File: src/rtl/mult_pkg.sv
// -----------------------------------------------------------------------------
// mult_pkg
// Shared types and helpers for the shift-add multiplier slice.
//   state_t            : controller states IDLE / RUN / DONE
//   MULT_WIDTH_DEFAULT : default operand width
//   cnt_width()        : width of the step counter for a given operand width
// -----------------------------------------------------------------------------
package mult_pkg;

   typedef enum logic [1:0] {
      IDLE = 2'd0,
      RUN  = 2'd1,
      DONE = 2'd2
   } state_t;

   localparam int MULT_WIDTH_DEFAULT = 8;

   // One extra bit over log2 so the counter can represent WIDTH itself.
   function automatic int cnt_width(input int w);
      return $clog2(w) + 1;
   endfunction

endpackage

File: src/rtl/mult_addsub_n.sv
// -----------------------------------------------------------------------------
// mult_addsub_n
// Combinational (WIDTH+1)-bit adder/subtractor used by one shift-add step.
// Ports:
//   acc         in  WIDTH+1  partial product high part {X,A}
//   s           in  WIDTH    multiplicand
//   sub         in  1        1: acc - s, 0: acc + s
//   signed_mode in  1        1: operands sign-extended, 0: zero-extended
//   sum         out WIDTH+1  result, overflow beyond WIDTH+1 bits dropped
// -----------------------------------------------------------------------------
module mult_addsub_n
   import mult_pkg::*;
#(
   parameter int WIDTH = MULT_WIDTH_DEFAULT
) (
   input  logic [WIDTH:0]   acc,
   input  logic [WIDTH-1:0] s,
   input  logic             sub,
   input  logic             signed_mode,
   output logic [WIDTH:0]   sum
);

   logic signed [WIDTH:0] acc_ext;
   logic signed [WIDTH:0] op_ext;

   always_comb begin
      // In unsigned mode the X bit is always 0, so the top bit is forced clear.
      acc_ext = signed_mode ? acc : {1'b0, acc[WIDTH-1:0]};
      op_ext  = signed_mode ? {s[WIDTH-1], s} : {1'b0, s};
      sum     = sub ? (acc_ext - op_ext) : (acc_ext + op_ext);
   end

endmodule

File: src/rtl/shift_add_mult_n.sv
// -----------------------------------------------------------------------------
// shift_add_mult_n
// Sequential shift-add multiplier with its own IDLE/RUN/DONE controller.
// Multiplies D (latched as S at Start) by the preloaded B in WIDTH cycles;
// the product is {A,B}, with X holding the product sign (signed build) or the
// final carry, which is always 0 (unsigned build).
//
// Build option: define MULT_SIGNED_EN for two's-complement operands
// (last step subtracts for the MSB weight). Undefined gives unsigned mode.
//
// Ports:
//   Clk      in   1      system clock, rising edge
//   Reset_n  in   1      asynchronous active-low reset
//   Clear_A  in   1      in IDLE: clear A and X
//   Load_B   in   1      in IDLE: B <= D
//   Start    in   1      level request to multiply, sampled in IDLE
//   D        in   WIDTH  operand bus (B source for Load_B, S source at Start)
//   A        out  WIDTH  accumulator / product high half
//   B        out  WIDTH  multiplier / product low half
//   X        out  1      sign-extension bit of A (signed) or carry (unsigned)
//   Busy     out  1      high while in RUN (registered, after edges 1..WIDTH-1)
//   Done     out  1      high while in DONE
// -----------------------------------------------------------------------------
module shift_add_mult_n
   import mult_pkg::*;
#(
   parameter int WIDTH = MULT_WIDTH_DEFAULT
) (
   input  logic             Clk,
   input  logic             Reset_n,
   input  logic             Clear_A,
   input  logic             Load_B,
   input  logic             Start,
   input  logic [WIDTH-1:0] D,
   output logic [WIDTH-1:0] A,
   output logic [WIDTH-1:0] B,
   output logic             X,
   output logic             Busy,
   output logic             Done
);

   localparam int CW = cnt_width(WIDTH);
   localparam logic [CW-1:0] LAST_STEP = CW'(WIDTH - 1);

`ifdef MULT_SIGNED_EN
   localparam logic SIGNED_MODE = 1'b1;
`else
   localparam logic SIGNED_MODE = 1'b0;
`endif

   state_t state, state_next;

   logic [WIDTH-1:0] a_q, b_q, s_q;
   logic             x_q;
   logic [CW-1:0]    count_q;
   logic             busy_q, done_q;

   logic             last_step;
   logic             sub_sel;
   logic [WIDTH:0]   sum;
   logic [WIDTH:0]   shift_src;
   logic             x_shift;
   logic [WIDTH-1:0] a_shift, b_shift;

   assign last_step = (count_q == LAST_STEP);
   // Only the signed build corrects the MSB weight by subtracting on the last step.
   assign sub_sel   = SIGNED_MODE & last_step;

   mult_addsub_n #(
      .WIDTH (WIDTH)
   ) u_addsub (
      .acc         ({x_q, a_q}),
      .s           (s_q),
      .sub         (sub_sel),
      .signed_mode (SIGNED_MODE),
      .sum         (sum)
   );

   // One step: optionally accumulate, then arithmetic-shift {X,A,B} right.
   always_comb begin
      shift_src = b_q[0] ? sum : {x_q, a_q};
      x_shift   = SIGNED_MODE ? shift_src[WIDTH] : 1'b0;
      a_shift   = {shift_src[WIDTH], shift_src[WIDTH-1:1]};
      b_shift   = {shift_src[0], b_q[WIDTH-1:1]};
   end

   always_comb begin
      state_next = state;
      case (state)
         IDLE:    if (Start)     state_next = RUN;
         RUN:     if (last_step) state_next = DONE;
         DONE:    if (!Start)    state_next = IDLE;
         default:                state_next = IDLE;
      endcase
   end

   always_ff @(posedge Clk or negedge Reset_n) begin
      if (!Reset_n) begin
         state  <= IDLE;
         busy_q <= 1'b0;
         done_q <= 1'b0;
      end else begin
         state  <= state_next;
         // Busy lags the state by one edge, so it drops on the edge entering DONE.
         busy_q <= (state == RUN) && (state_next == RUN);
         done_q <= (state_next == DONE);
      end
   end

   always_ff @(posedge Clk or negedge Reset_n) begin
      if (!Reset_n) begin
         a_q     <= '0;
         b_q     <= '0;
         s_q     <= '0;
         x_q     <= 1'b0;
         count_q <= '0;
      end else begin
         case (state)
            IDLE: begin
               if (Start) begin
                  s_q     <= D;
                  a_q     <= '0;
                  x_q     <= 1'b0;
                  count_q <= '0;
               end else begin
                  if (Load_B) b_q <= D;
                  if (Clear_A) begin
                     a_q <= '0;
                     x_q <= 1'b0;
                  end
               end
            end
            RUN: begin
               x_q     <= x_shift;
               a_q     <= a_shift;
               b_q     <= b_shift;
               count_q <= count_q + CW'(1);
            end
            default: ;
         endcase
      end
   end

   assign A    = a_q;
   assign B    = b_q;
   assign X    = x_q;
   assign Busy = busy_q;
   assign Done = done_q;

endmodule

File: config.mk
export PLATFORM = asap7
export DESIGN_NAME = shift_add_mult_n
export DESIGN_NICKNAME = d
export VERILOG_FILES = /design/src/rtl/mult_pkg.sv /design/src/rtl/mult_addsub_n.sv /design/src/rtl/shift_add_mult_n.sv
export SDC_FILE = /design/constraint.sdc
export NUM_CORES = 1
export LEC_CHECK = 0
export ABC_AREA = 1
export ABC_CLOCK_PERIOD_IN_PS = 202
export BUFFER_PORTS_ARGS = -buffer_cell BUFx4_ASAP7_75t_R
export CAP_MARGIN = 20
export CORE_MARGIN = 2
export CORE_UTILIZATION = 30
export CORNER = BC
export CTS_CLUSTER_SIZE = 30
export DETAILED_ROUTE_END_ITERATION = 10
export PLACE_DENSITY_LB_ADDON = 0.25
export SLEW_MARGIN = 10
export SYNTH_ARGS = -nofsm -noshare
export SYNTH_HDL_FRONTEND = slang
export SYNTH_SLANG_ARGS = --single-unit
File: constraint.sdc
# times in ps, capacitances in fF
create_clock -name Clk -period 202 [get_ports Clk]
set_input_delay 40.4 -clock Clk [delete_from_list [all_inputs] [get_ports Clk]]
set_output_delay 40.4 -clock Clk [all_outputs]
set_load 2 [all_outputs]
## Word-level counts from Yosys, hierarchy flattened

Index checks and enable logic that the tools add are counted.

| cells by class | value |
|---|---|
| $add $sub $neg | 2 |
| multiply operators | 0 |
| div/mod/pow operators | 0 |
| magnitude comparators | 0 |
| equality and inequality tests | 9 |
| shift-type cells | 0 |
| muxes and demuxes | 16 |
| bitwise gates (word level) | 0 |
| reduce and logical (&&, ||, !) cells | 7 |

Operators by type and width:

| kind | count |
|---|---|
| 8-bit two-way mux | 4 |
| 8-bit case mux with 2 select lines | 2 |
| 8-bit by 8-bit adder with 9-bit output | 1 |
| 9-bit two-way mux | 1 |
| 4-bit case mux with 2 select lines | 1 |
| 2-bit two-way mux | 3 |
| 2-bit != test, second input constant | 3 |
| 2-bit case mux with 3 select lines | 1 |
| 2-bit AND reduction | 3 |
| 4-bit by 1-bit adder with 4-bit output, second input constant | 1 |
| 2-bit by 1-bit == test with 1-bit output, second input constant | 2 |
| 2-bit == test, second input constant | 2 |
| 4-bit by 3-bit == test with 1-bit output, second input constant | 1 |
| 4-bit two-way mux | 1 |
| 3-bit != test, second input constant | 1 |
| 3-bit AND reduction | 1 |
| 2-bit zero test | 1 |
| 1-bit two-way mux | 2 |
| 1-bit case mux with 2 select lines | 1 |
| 2-bit nonzero test | 1 |
| 1-bit logical AND | 1 |

| word-level totals | value |
|---|---|
| register bits | 33 |
| latch bits | 0 |
| bits in writable memories | 0 |
| ROM bits | 0 |
| bits of input ports | 13 |
| output and inout bits | 19 |
| word-level logic and storage cells | 42 |
| memories | 0 |

## Logic depth before layout (Yosys ltp)

Gate-level depths: netlist of the first run.

| depth | value |
|---|---|
| depth after elaboration | 5 |
| gate-level depth with buffers | 9 |
| mapped depth without buffers | 9 |

## Hierarchy

A second synthesis of the first run with hierarchy kept.

| unflattened totals | value |
|---|---|
| cell total of the unflattened synthesis | 309 |
| area, all modules | 38.666 µm² |

Modules (own cells, without submodules):

| module | instances | cells an instance | area each (µm²) | seq. area each (µm²) |
|---|---|---|---|---|
| shift_add_mult_n | 1 | 191 | 26.463 | 11.751 |
| mult_addsub_n | 1 | 118 | 12.203 | 0.000 |

## Worst setup path after synthesis of the first run

OpenSTA, ideal clock, no wires.

| timing | value |
|---|---|
| path type | register -> register |
| start point | register a_q[1], in the netlist A[1] |
| end point | register a_q[3], in the netlist A[3] |
| data arrival time | 178.7 ps |
| required time | 186.9 ps |
| setup slack | 8.2 ps |
| stages on the path, launching flop included | 9 |
| buffers on the path | 0 |
| cells stage by stage | DFFASRHQNx1 > INVx1 > FAx1 > INVx1 > NAND3x1 > NAND2x1 > XOR2x2 > OAI21x1 > OAI21x1 |

| on the way | value |
|---|---|
| longest elaborated chain between the ends | 3 |

Ends and longest elaborated chain:

| item | RTL line | source |
|---|---|---|
| from (decl) | shift_add_mult_n.sv:53 | `logic [WIDTH-1:0] a_q, b_q, s_q;` |
| from (signal assigned) | shift_add_mult_n.sv:135 | `a_q <= a_shift;` |
| 8-bit by 8-bit adder with 9-bit output | mult_addsub_n.sv:30 | `sum = sub ? (acc_ext - op_ext) : (acc_ext + op_ext);` |
| 9-bit two-way mux | shift_add_mult_n.sv:81 | `shift_src = b_q[0] ? sum : {x_q, a_q};` |
| 8-bit case mux with 2 select lines | shift_add_mult_n.sv:118 | `case (state)` |

Every way passes these cells.
A chain may end at the register's enable or synchronous reset.

## Worst setup path after layout of the first run

| timing | value |
|---|---|
| start point | register a_q[0], in the netlist A[0] |
| end point | register a_q[3], in the netlist A[3] |

The elaborated chain is that of the path after synthesis.

==> results of run 1 <==
[sequential cells by signal, indices dropped and copies added, names as in the netlist]
| name | count |
|---|---|
| B | 8 |
| count_q | 4 |
| state | 1 |
| Busy | 1 |
| A | 8 |
| s_q | 8 |
| Done | 1 |
[worst reg2reg max path, stage delays in order (launching register included)]
cell         delay (ps)
DFFASRHQNx1          55
NOR2x2               16
FAx1                 19
INVx1                17
NAND3x1              21
NAND2x1              10
XOR2x2               25
OAI21x1               8
OAI21x1               6
[final timing paths]
path / end / slack (ps)
hold reg to reg: count_q[3]$_DFFE_PN0P_ / 43
min in group Clk: s_q[0]$_DFFE_PN0P_ / 18
max in group asynchronous: count_q[1]$_DFFE_PN0P_ / 175
hold / removal: B[3]$_DFFE_PN0P_ / 6
setup reg to reg: A[3]$_DFFE_PN0P_ / 12
setup / recovery: A[3]$_DFFE_PN0P_ / 12
[cells in the final DEF, fill, tap and decap left out, types with 2 or more instances in the layout]
cell / synthesis / layout
INVx4: 1 / 2
TIEHIx1: 1 / 31
NOR2x1: 30 / 30
OA21x2: 5 / 5
DFFASRHQNx1: 31 / 31
OAI21x1: 13 / 13
NAND2x1: 26 / 26
XNOR2x1: 4 / 4
BUFx3: 4 / 10
BUFx2: 2 / 5
OAI22x1: 3 / 3
AO21x1: 26 / 26
AND2x2: 3 / 3
BUFx4: 1 / 30
NOR2x2: 4 / 4
INVx3: 0 / 2
XOR2x2: 8 / 8
AOI211x1: 7 / 7
INVx1: 29 / 29
NAND3x1: 3 / 3
AOI21x1: 8 / 8
AO32x1: 4 / 4
[final cells by class]
class	instances	area [µm²]	share of cell area
Clock inverter	3	0.233	0.00614
Tie cell	32	1.40	0.0368
Multi-Input combinational cell	152	16.7	0.441
Timing Repair Buffer	40	3.94	0.104
Clock buffer	5	0.365	0.00959
Tap cell	74	2.16	0.0568
Inverter	31	1.41	0.0372
Sequential cell	31	11.8	0.309
[cell usage after synthesis (2+ instances only)]
master | instances | area, µm²
OAI22x1 | 3 | 0.437
AOI211x1 | 7 | 1.22
BUFx3 | 4 | 0.350
INVx1 | 29 | 1.27
OA21x2 | 5 | 0.510
BUFx2 | 2 | 0.146
NAND3x1 | 3 | 0.481
AOI21x1 | 8 | 0.933
NOR2x1 | 30 | 2.62
BUFx6f | 7 | 1.02
NAND2x1 | 26 | 2.27
XNOR2x1 | 4 | 0.700
OAI21x1 | 13 | 1.52
AND2x2 | 3 | 0.262
AO21x1 | 26 | 2.27
NOR2x2 | 4 | 0.583
AO32x1 | 4 | 0.467
DFFASRHQNx1 | 31 | 11.8
XOR2x2 | 8 | 1.28
[power groups by stage]
stage | Sequential, mW | Clock [mW] | Combinational [mW]
5_1_grt | 0.567 | 0.143 | 1.36
3_5_place_dp | 0.564 | 0 | 1.30
4_1_cts | 0.556 | 0.137 | 1.31
2_1_floorplan | 0.514 | 0 | 1.17
6_report | 0.555 | 0.134 | 1.29
3_3_place_gp | 0.562 | 0 | 1.30
[stage by stage]
step           instances  total power [mW]  setup WS (ps)  instance area [µm²]   util
2_1_floorplan        261              1.69           8.17                 33.0      -
3_3_place_gp         360              1.86           19.1                 37.4  0.367
3_5_place_dp         360              1.86           17.3                 37.4  0.367
4_1_cts              368              2.00           11.2                 38.0  0.373
5_1_grt              368              2.07           4.28                 38.0  0.373
6_report             368              1.98           11.6                 38.0  0.373
[per-layer routing]
metal	share of wire	global-route usage
M7	0	0
M6	0	0
M5	0.032	0.0108
M2	0.40	0.0813
M4	0.072	0.0155
M3	0.50	0.0777
[cell families after synthesis]
| family | Yosys count | synth area share |
|---|---|---|
| compound gates | 69 | 0.246 |
| xor+xnor | 13 | 0.0680 |
| other cells | 2 | 0.00276 |
| simple gates | 69 | 0.207 |
| buf+inv | 46 | 0.0993 |
| fa+ha+maj | 1 | 0.00643 |
| flops | 31 | 0.370 |
==> results.py, run 1 <==
metrics = {
    "floorplan": {
        "row_count": 37,
        "die-width_um": 14.3,
        "die_area_um2": 204,
        "dieHeight_um": 14.3,
        "core_area_um2": 102,
        "initial_core_util": 0.311,
        "pin_count": 32,
    },
    "clocking": {
        "cts_hold_buffers": 0,
        "cts.reportedPaths.clkPinSlew_ps": 25,
        "clock_tree.buffer_depth": 2,
        "cts.sinks": 31,
        "tritoncts": "done",
        "postCtsSetupRepairBufs": 0,
        "ctsRootBufferMaster": "BUFx2",
        "post_cts_resized": 0,
        "clkLatencyLatePin_ps": 38,
        "cts_made_buffers": 5,
        "htree_levels": 2,
    },
    "route": {
        "wl_um": 626,
        "vias": 2109,
        "routed_wire_length_per_instance_um": 1.70,
        "detail_route.vias_per_cell": 5.73,
        "drt-initial-drc-count": 63,
        "m4_length_um": 45,
        "detailroute.wirelength.m3_um": 311,
        "drt.antenna.violating_nets": 0,
        "drcViolationCount": 0,
        "wire_length_the_detailed_router_placed_on_m2_um": 249,
        "detailedRoute.firstPassIterationCount": 2,
    },
    "worst_hold_path": {
        "hold_path_class": "input port to async pin",
    },
    "setup_path": {
        "critical_path.most_common_cell": "OAI21x1",
        "path_delay_family": "flip-flops",
        "ff2ff_path_depth": 8,
        "critical_path_peak_fanout": 3,
        "timing.setup.critical_path_class": "flop to flop",
        "startpoint": "A[0]$_DFFE_PN0P_",
        "critical_path_cell_sequence": "NOR2x2, FAx1, INVx1, NAND3x1, NAND2x1, XOR2x2, OAI21x1, OAI21x1",
        "cp_num_buf_inv": 1,
        "cpPeakStageDelay_ps": 55,
        "critical_path.reg2reg.startpoint": "A[0]$_DFFE_PN0P_",
        "cp_slowest_cell": "DFFASRHQNx1",
        "worstSetupPathDepth": 8,
        "critical_path.endpoint_type": "flop",
        "worst_setup_path_start_kind": "flop",
        "worst_path_arrival_ps": 216,
        "critical_path_required_ps": 227,
    },
    "synthesis": {
        "ys_seq_elements": 31,
        "yosys_warnings": 1,
        "ys_seq_area_frac": 0.370,
        "async_flop_share": 1.00,
        "instance_count_of_the_mapped_netlist": 231,
        "yosys.cell_types.count": 33,
        "synthesis.area_per_instance_um2": 0.137,
        "post_synth_design_cell_area_um2": 31.7,
        "yosys_most_used_dff": "DFFASRHQNx1",
    },
    "power_and_ir_drop": {
        "internal-power_mw": 1.05,
        "total_switching_power_mw": 0.934,
        "sw_frac_of_total": 0.471,
        "power_frac_seq": 0.280,
        "cellLeakagePower_nw": 18.0,
        "pwr_density_cell_mw_per_mm2": 52200,
        "irDropWorstVdd_mv": 8.39,
        "clock_power_share": 0.067,
        "power.share.combinational": 0.653,
    },
    "placed_design": {
        "place_hpwl_um": 501,
        "gp_weighted_congestion": 0.555,
        "portBuffers": 30,
    },
    "global_route": {
        "grt_overflow": 0,
        "number_of_global_route_vias_before_repair": 2077,
        "grt_max_degree": 32,
        "grt_usage": 0.0382,
        "grt_pass1_wl_mm": 1.03,
    },
    "cells_and_area": {
        "fillerInstances": 547,
        "fraction_of_final_layout_cells_sized_beyond_drive_strength_1": 0.248,
        "antenna_cells": 0,
        "area_growth_syn_to_layout_pct": 19.8,
        "nets_final": 307,
    },
    "timing": {
        "rsz0062_at_grt": "false",
        "final_count_of_hold_timing_violations": 0,
        "drv_slew": 0,
        "timing.setup.tns_ps": 0,
        "min_period_ps": 190,
        "finClkSkew_ps": 3.33,
        "finalSetupViolCount": 0,
        "max_slew.worst_pin.slew_ps": 65.6,
        "clock.fmax_mhz": 5250,
        "worst_slew_margin_rel": 0.795,
        "worst_hold_slack_ps": 5.99,
        "final_critical_path_share_of_the_clock_period": 0.942,
    },
    "flow_run": {
        "cap_violations": 0,
    },
    "status": {
        "status": "finished clean",
    },
}
No activity file was read; power rests on OpenSTA's default activity.
==> run 2, diff against run 1 <==
Settings changed: ABC_CLOCK_PERIOD_IN_PS 202 to 215.
Clock period 202 ps to 215 ps, I/O delays scaled along.
==> run 2 against run 1 <==
Net effect:
- core utilization down 0.10 points
- critical endpoint is now A[6]
- via count down 0.85%
- non-clock buffer count down 4
- largest cell class unchanged
- design area down 0.27%
- global-route usage about the same
- critical path depth down 6
- largest power group unchanged
- sequential share of layout area up 0.083 points
- clock power up 14%
==> results.py, run 2 (synthesis gave the netlist of run 1 again) <==
metrics = {
    "timing": {
        "min_period_ps": 190,
        "drv_slew": 0,
        "worst_hold_slack_ps": 11.6,
        "post-route-worst-setup-slack_ps": 25.4,
        "final_critical_path_share_of_the_clock_period": 0.882,
        "clock.fmax_mhz": 5270,
        "max_slew.worst_pin.slew_ps": 96.9,
        "timing.setup.tns_ps": 0,
        "rsz0062_at_grt": "false",
        "worst_slew_margin_rel": 0.697,
        "final_count_of_hold_timing_violations": 0,
        "finalSetupViolCount": 0,
        "finClkSkew_ps": 3.16,
    },
    "cells_and_area": {
        "nets_final": 303,
        "antenna_cells": 0,
        "fin_area_um2": 37.9,
        "final_standard_cell_count_with_taps_included_and_fillers_excluded": 364,
        "mostFrequentLayoutCells": "DFFASRHQNx1, TIEHIx1, NOR2x1, BUFx4, INVx1",
        "fraction_of_final_layout_cells_sized_beyond_drive_strength_1": 0.238,
        "area_growth_syn_to_layout_pct": 19.4,
    },
    "clocking": {
        "tritoncts": "done",
        "postCtsSetupRepairBufs": 0,
        "htree_levels": 2,
        "clkLatencyLatePin_ps": 37,
        "cts_made_buffers": 5,
        "cts_hold_buffers": 0,
        "cts.reportedPaths.clkPinSlew_ps": 22,
        "clock_tree.buffer_depth": 2,
        "cts.sinks": 31,
        "post_cts_resized": 0,
        "ctsRootBufferMaster": "BUFx2",
    },
    "power_and_ir_drop": {
        "power_frac_seq": 0.278,
        "internal-power_mw": 1.02,
        "power.share.combinational": 0.641,
        "irDropWorstVdd_mv": 7.41,
        "sw_frac_of_total": 0.460,
        "total_switching_power_mw": 0.867,
        "pwr_density_cell_mw_per_mm2": 49800,
        "clock_power_share": 0.081,
        "cellLeakagePower_nw": 17.8,
    },
    "setup_path": {
        "path_delay_family": "flip-flops",
        "critical_path_peak_fanout": 7,
        "worst_setup_path_start_kind": "flop",
        "worst_path_arrival_ps": 147,
        "cp_slowest_cell": "DFFASRHQNx1",
        "cpPeakStageDelay_ps": 66,
        "critical_path.endpoint_type": "primary output",
        "ff2ff_path_depth": 8,
        "worstSetupPathDepth": 2,
        "critical_path_cell_sequence": "INVx1, BUFx4",
        "critical_path_required_ps": 172,
        "timing.setup.critical_path_class": "flop to primary output",
        "cp_num_buf_inv": 2,
    },
    "placed_design": {
        "place_hpwl_um": 508,
        "dpl_worst_slack_ps": 31.1,
        "portBuffers": 30,
        "numPlacedInstances": 356,
        "dpl_cell_area_um2": 37.1,
        "gp_weighted_congestion": 0.564,
    },
    "route": {
        "drt-initial-drc-count": 54,
        "detailedRoute.firstPassIterationCount": 2,
        "wl_um": 636,
        "drt.antenna.violating_nets": 0,
        "drcViolationCount": 0,
        "vias": 2091,
        "routed_wire_length_per_instance_um": 1.75,
        "detail_route.vias_per_cell": 5.74,
    },
    "worst_hold_path": {
        "hold_path_class": "input port to async pin",
    },
    "global_route": {
        "grt_pass1_wl_mm": 1.04,
        "grt_overflow": 0,
        "grt_max_degree": 32,
        "grt_usage": 0.0385,
        "number_of_global_route_vias_before_repair": 1976,
    },
    "floorplan": {
        "die-width_um": 14.3,
        "pin_count": 32,
        "dieHeight_um": 14.3,
        "row_count": 37,
        "core_area_um2": 102,
        "initial_core_util": 0.311,
        "die_area_um2": 204,
    },
    "flow_run": {
        "cap_violations": 0,
    },
    "status": {
        "status": "finished clean",
    },
}
run 2: cell types whose count changed in the layout (fill, tap and decap cells not counted), sizes merged:
cell | before | now
INV | 34 | 31
BUF | 45 | 44
run 2: layout make-up:
type | instances | area [µm²]
Timing Repair Buffer | 36 | 3.65
Multi-Input combinational cell | 152 | 16.7
Tie cell | 32 | 1.40
Tap cell | 74 | 2.16
Sequential cell | 31 | 11.8
Fill cell | 508 | 64.1
Clock buffer | 8 | 0.787
Inverter | 31 | 1.41
run 2: metal layers:
layer	wire length, µm	vias up	track usage
M6	0	0	0
M2	261	1169	0.0863
M4	47	28	0.0150
M5	20	0	0.0120
M3	307	77	0.0744
M1	-	817	-
M7	0	-	0
run 2: power groups by stage:
stage | logic, mW | clock network (mW) | registers (mW)
floorplan | 1.10 | 0 | 0.482
global placement | 1.22 | 0 | 0.533
detailed placement | 1.21 | 0 | 0.534
CTS | 1.22 | 0.156 | 0.527
global route | 1.28 | 0.163 | 0.536
finish | 1.21 | 0.153 | 0.524
run 2: final timing paths:
path | from | endpoint | slack, ps
max in group asynchronous | Reset_n | count_q[0]$_DFFE_PN0P_ | 185
max | A[6]$_DFFE_PN0P_ | A[6] | 25
max reg2reg | A[0]$_DFFE_PN0P_ | A[3]$_DFFE_PN0P_ | 29
min reg2reg | count_q[3]$_DFFE_PN0P_ | count_q[3]$_DFFE_PN0P_ | 42
min in group Clk | D[4] | s_q[4]$_DFFE_PN0P_ | 23
min | Reset_n | B[4]$_DFFE_PN0P_ | 12
run 2: metrics by stage:
step | power [mW] | utilization
after floorplan | 1.58 | -
after global placement | 1.75 | 0.364
after detailed placement | 1.75 | 0.364
after CTS | 1.90 | 0.372
after global routing | 1.97 | 0.372
final | 1.89 | 0.372
==> run 3, diff against run 2 <==
Settings changed: CAP_MARGIN 20 to unset, MAX_ROUTING_LAYER set to M5.
==> run 3 against run 2 <==
Net effect:
- first-iteration DRC count fell by 3.7%
- combinational power barely moved
- worst setup slack improved by 0.17 ps
- register-to-register slack barely moved
- via count fell by 0.29%
- critical path type unchanged
- critical endpoint is now A[5]
==> results.py, run 3 (synthesis gave the netlist of run 1 again) <==
metrics = {
    "setup_path": {
        "ff2ff_path_depth": 8,
        "timing.setup.critical_path_class": "flop to primary output",
        "worst_setup_path_start_kind": "flop",
        "critical_path_cell_sequence": "INVx1, BUFx4",
        "worst_path_arrival_ps": 146,
        "cp_slowest_cell": "DFFASRHQNx1",
        "critical_path_peak_fanout": 6,
        "critical_path_required_ps": 172,
        "critical_path.endpoint_type": "primary output",
        "cpPeakStageDelay_ps": 66,
    },
    "cells_and_area": {
        "fin_area_um2": 37.8,
        "nets_final": 303,
        "antenna_cells": 0,
        "final_standard_cell_count_with_taps_included_and_fillers_excluded": 364,
        "area_growth_syn_to_layout_pct": 19.3,
        "mostFrequentLayoutCells": "DFFASRHQNx1, TIEHIx1, NOR2x1, BUFx4, INVx1",
        "fraction_of_final_layout_cells_sized_beyond_drive_strength_1": 0.238,
        "fillerInstances": 514,
    },
    "clocking": {
        "htree_levels": 2,
        "cts_hold_buffers": 0,
        "cts.reportedPaths.clkPinSlew_ps": 22,
        "postCtsSetupRepairBufs": 0,
        "post_cts_resized": 0,
        "ctsRootBufferMaster": "BUFx2",
        "cts.sinks": 31,
        "cts_made_buffers": 5,
        "tritoncts": "done",
        "clkLatencyLatePin_ps": 37,
        "clock_tree.buffer_depth": 2,
    },
    "flow_run": {
        "cap_violations": 0,
    },
    "timing": {
        "rsz0062_at_grt": "false",
        "min_period_ps": 189,
        "final_count_of_hold_timing_violations": 0,
        "max_slew.worst_pin.slew_ps": 94.4,
        "finalSetupViolCount": 0,
        "clock.fmax_mhz": 5280,
        "worst_slew_margin_rel": 0.705,
        "final_critical_path_share_of_the_clock_period": 0.881,
        "drv_slew": 0,
        "finClkSkew_ps": 3.47,
        "worst_hold_slack_ps": 12.2,
        "timing.setup.tns_ps": 0,
    },
    "floorplan": {
        "initial_core_util": 0.311,
        "pin_count": 32,
        "die-width_um": 14.3,
        "die_area_um2": 204,
        "dieHeight_um": 14.3,
        "core_area_um2": 102,
        "row_count": 37,
    },
    "route": {
        "routed_wire_length_per_instance_um": 1.73,
        "drt.antenna.violating_nets": 0,
        "detail_route.vias_per_cell": 5.73,
        "detailedRoute.firstPassIterationCount": 2,
        "wl_um": 630,
        "drcViolationCount": 0,
        "drt-initial-drc-count": 52,
        "vias": 2085,
    },
    "placed_design": {
        "place_hpwl_um": 511,
        "portBuffers": 30,
        "gp_weighted_congestion": 0.621,
        "dpl_cell_area_um2": 37.1,
        "numPlacedInstances": 356,
    },
    "global_route": {
        "number_of_global_route_vias_before_repair": 1980,
        "grt_pass1_wl_mm": 1.01,
        "grt_usage": 0.0490,
        "grt_max_degree": 32,
        "grt_overflow": 0,
    },
    "power_and_ir_drop": {
        "irDropWorstVdd_mv": 7.30,
        "pwr_density_cell_mw_per_mm2": 49600,
        "cellLeakagePower_nw": 17.8,
    },
    "status": {
        "status": "finished clean",
    },
    "worst_hold_path": {
        "hold_path_class": "input port to async pin",
    },
}
==> run 3: critical path: cells and delay by family, from the launching register on <==
family	cells	cell delay [ps]
DFF	1	66
buffers and inverters	2	43
==> run 3: final cells by class <==
class                           instances  area [µm²]  area share
Multi-Input combinational cell        152        16.7       0.442
Clock buffer                            8       0.744      0.0196
Sequential cell                        31        11.8       0.310
Tap cell                               74        2.16      0.0570
Timing Repair Buffer                   36        3.65      0.0963
Inverter                               31        1.41      0.0374
Tie cell                               32        1.40      0.0370
==> run 3: through the flow <==
| step | setup WS, ps | util | power [mW] |
|---|---|---|---|
| 3_5_place_dp | 31.1 | 0.364 | 1.75 |
| 5_1_grt | 18.0 | 0.371 | 1.97 |
| 4_1_cts | 24.0 | 0.371 | 1.90 |
| 3_3_place_gp | 32.2 | 0.364 | 1.75 |
| 2_1_floorplan | 21.2 | - | 1.58 |
| 6_report | 25.6 | 0.371 | 1.88 |
==> run 3: metal layers <==
layer,vias up,wire (µm),track usage
M7,-,0,-
M6,0,0,-
M5,0,23,0.0110
M4,25,57,0.0186
M3,84,294,0.0713
M2,1159,256,0.0831
M1,817,-,-
==> run 3: path summary, 6_finish.rpt <==
check	endpoint	slack (ps)	from
setup reg to reg	A[3]$_DFFE_PN0P_	30	A[0]$_DFFE_PN0P_
hold reg to reg	count_q[3]$_DFFE_PN0P_	42	count_q[3]$_DFFE_PN0P_
min in group Clk	s_q[4]$_DFFE_PN0P_	22	D[4]
hold / removal	B[2]$_DFFE_PN0P_	12	Reset_n
setup / recovery	A[5]	26	A[5]$_DFFE_PN0P_
max in group asynchronous	A[5]$_DFFE_PN0P_	184	Reset_n
==> run 3: power by group <==
group / total [mW] / internal, mW / switching (mW)
registers: 0.525 / 0.370 / 0.155
logic: 1.20 / 0.569 / 0.635
clock network: 0.149 / 0.0743 / 0.0748
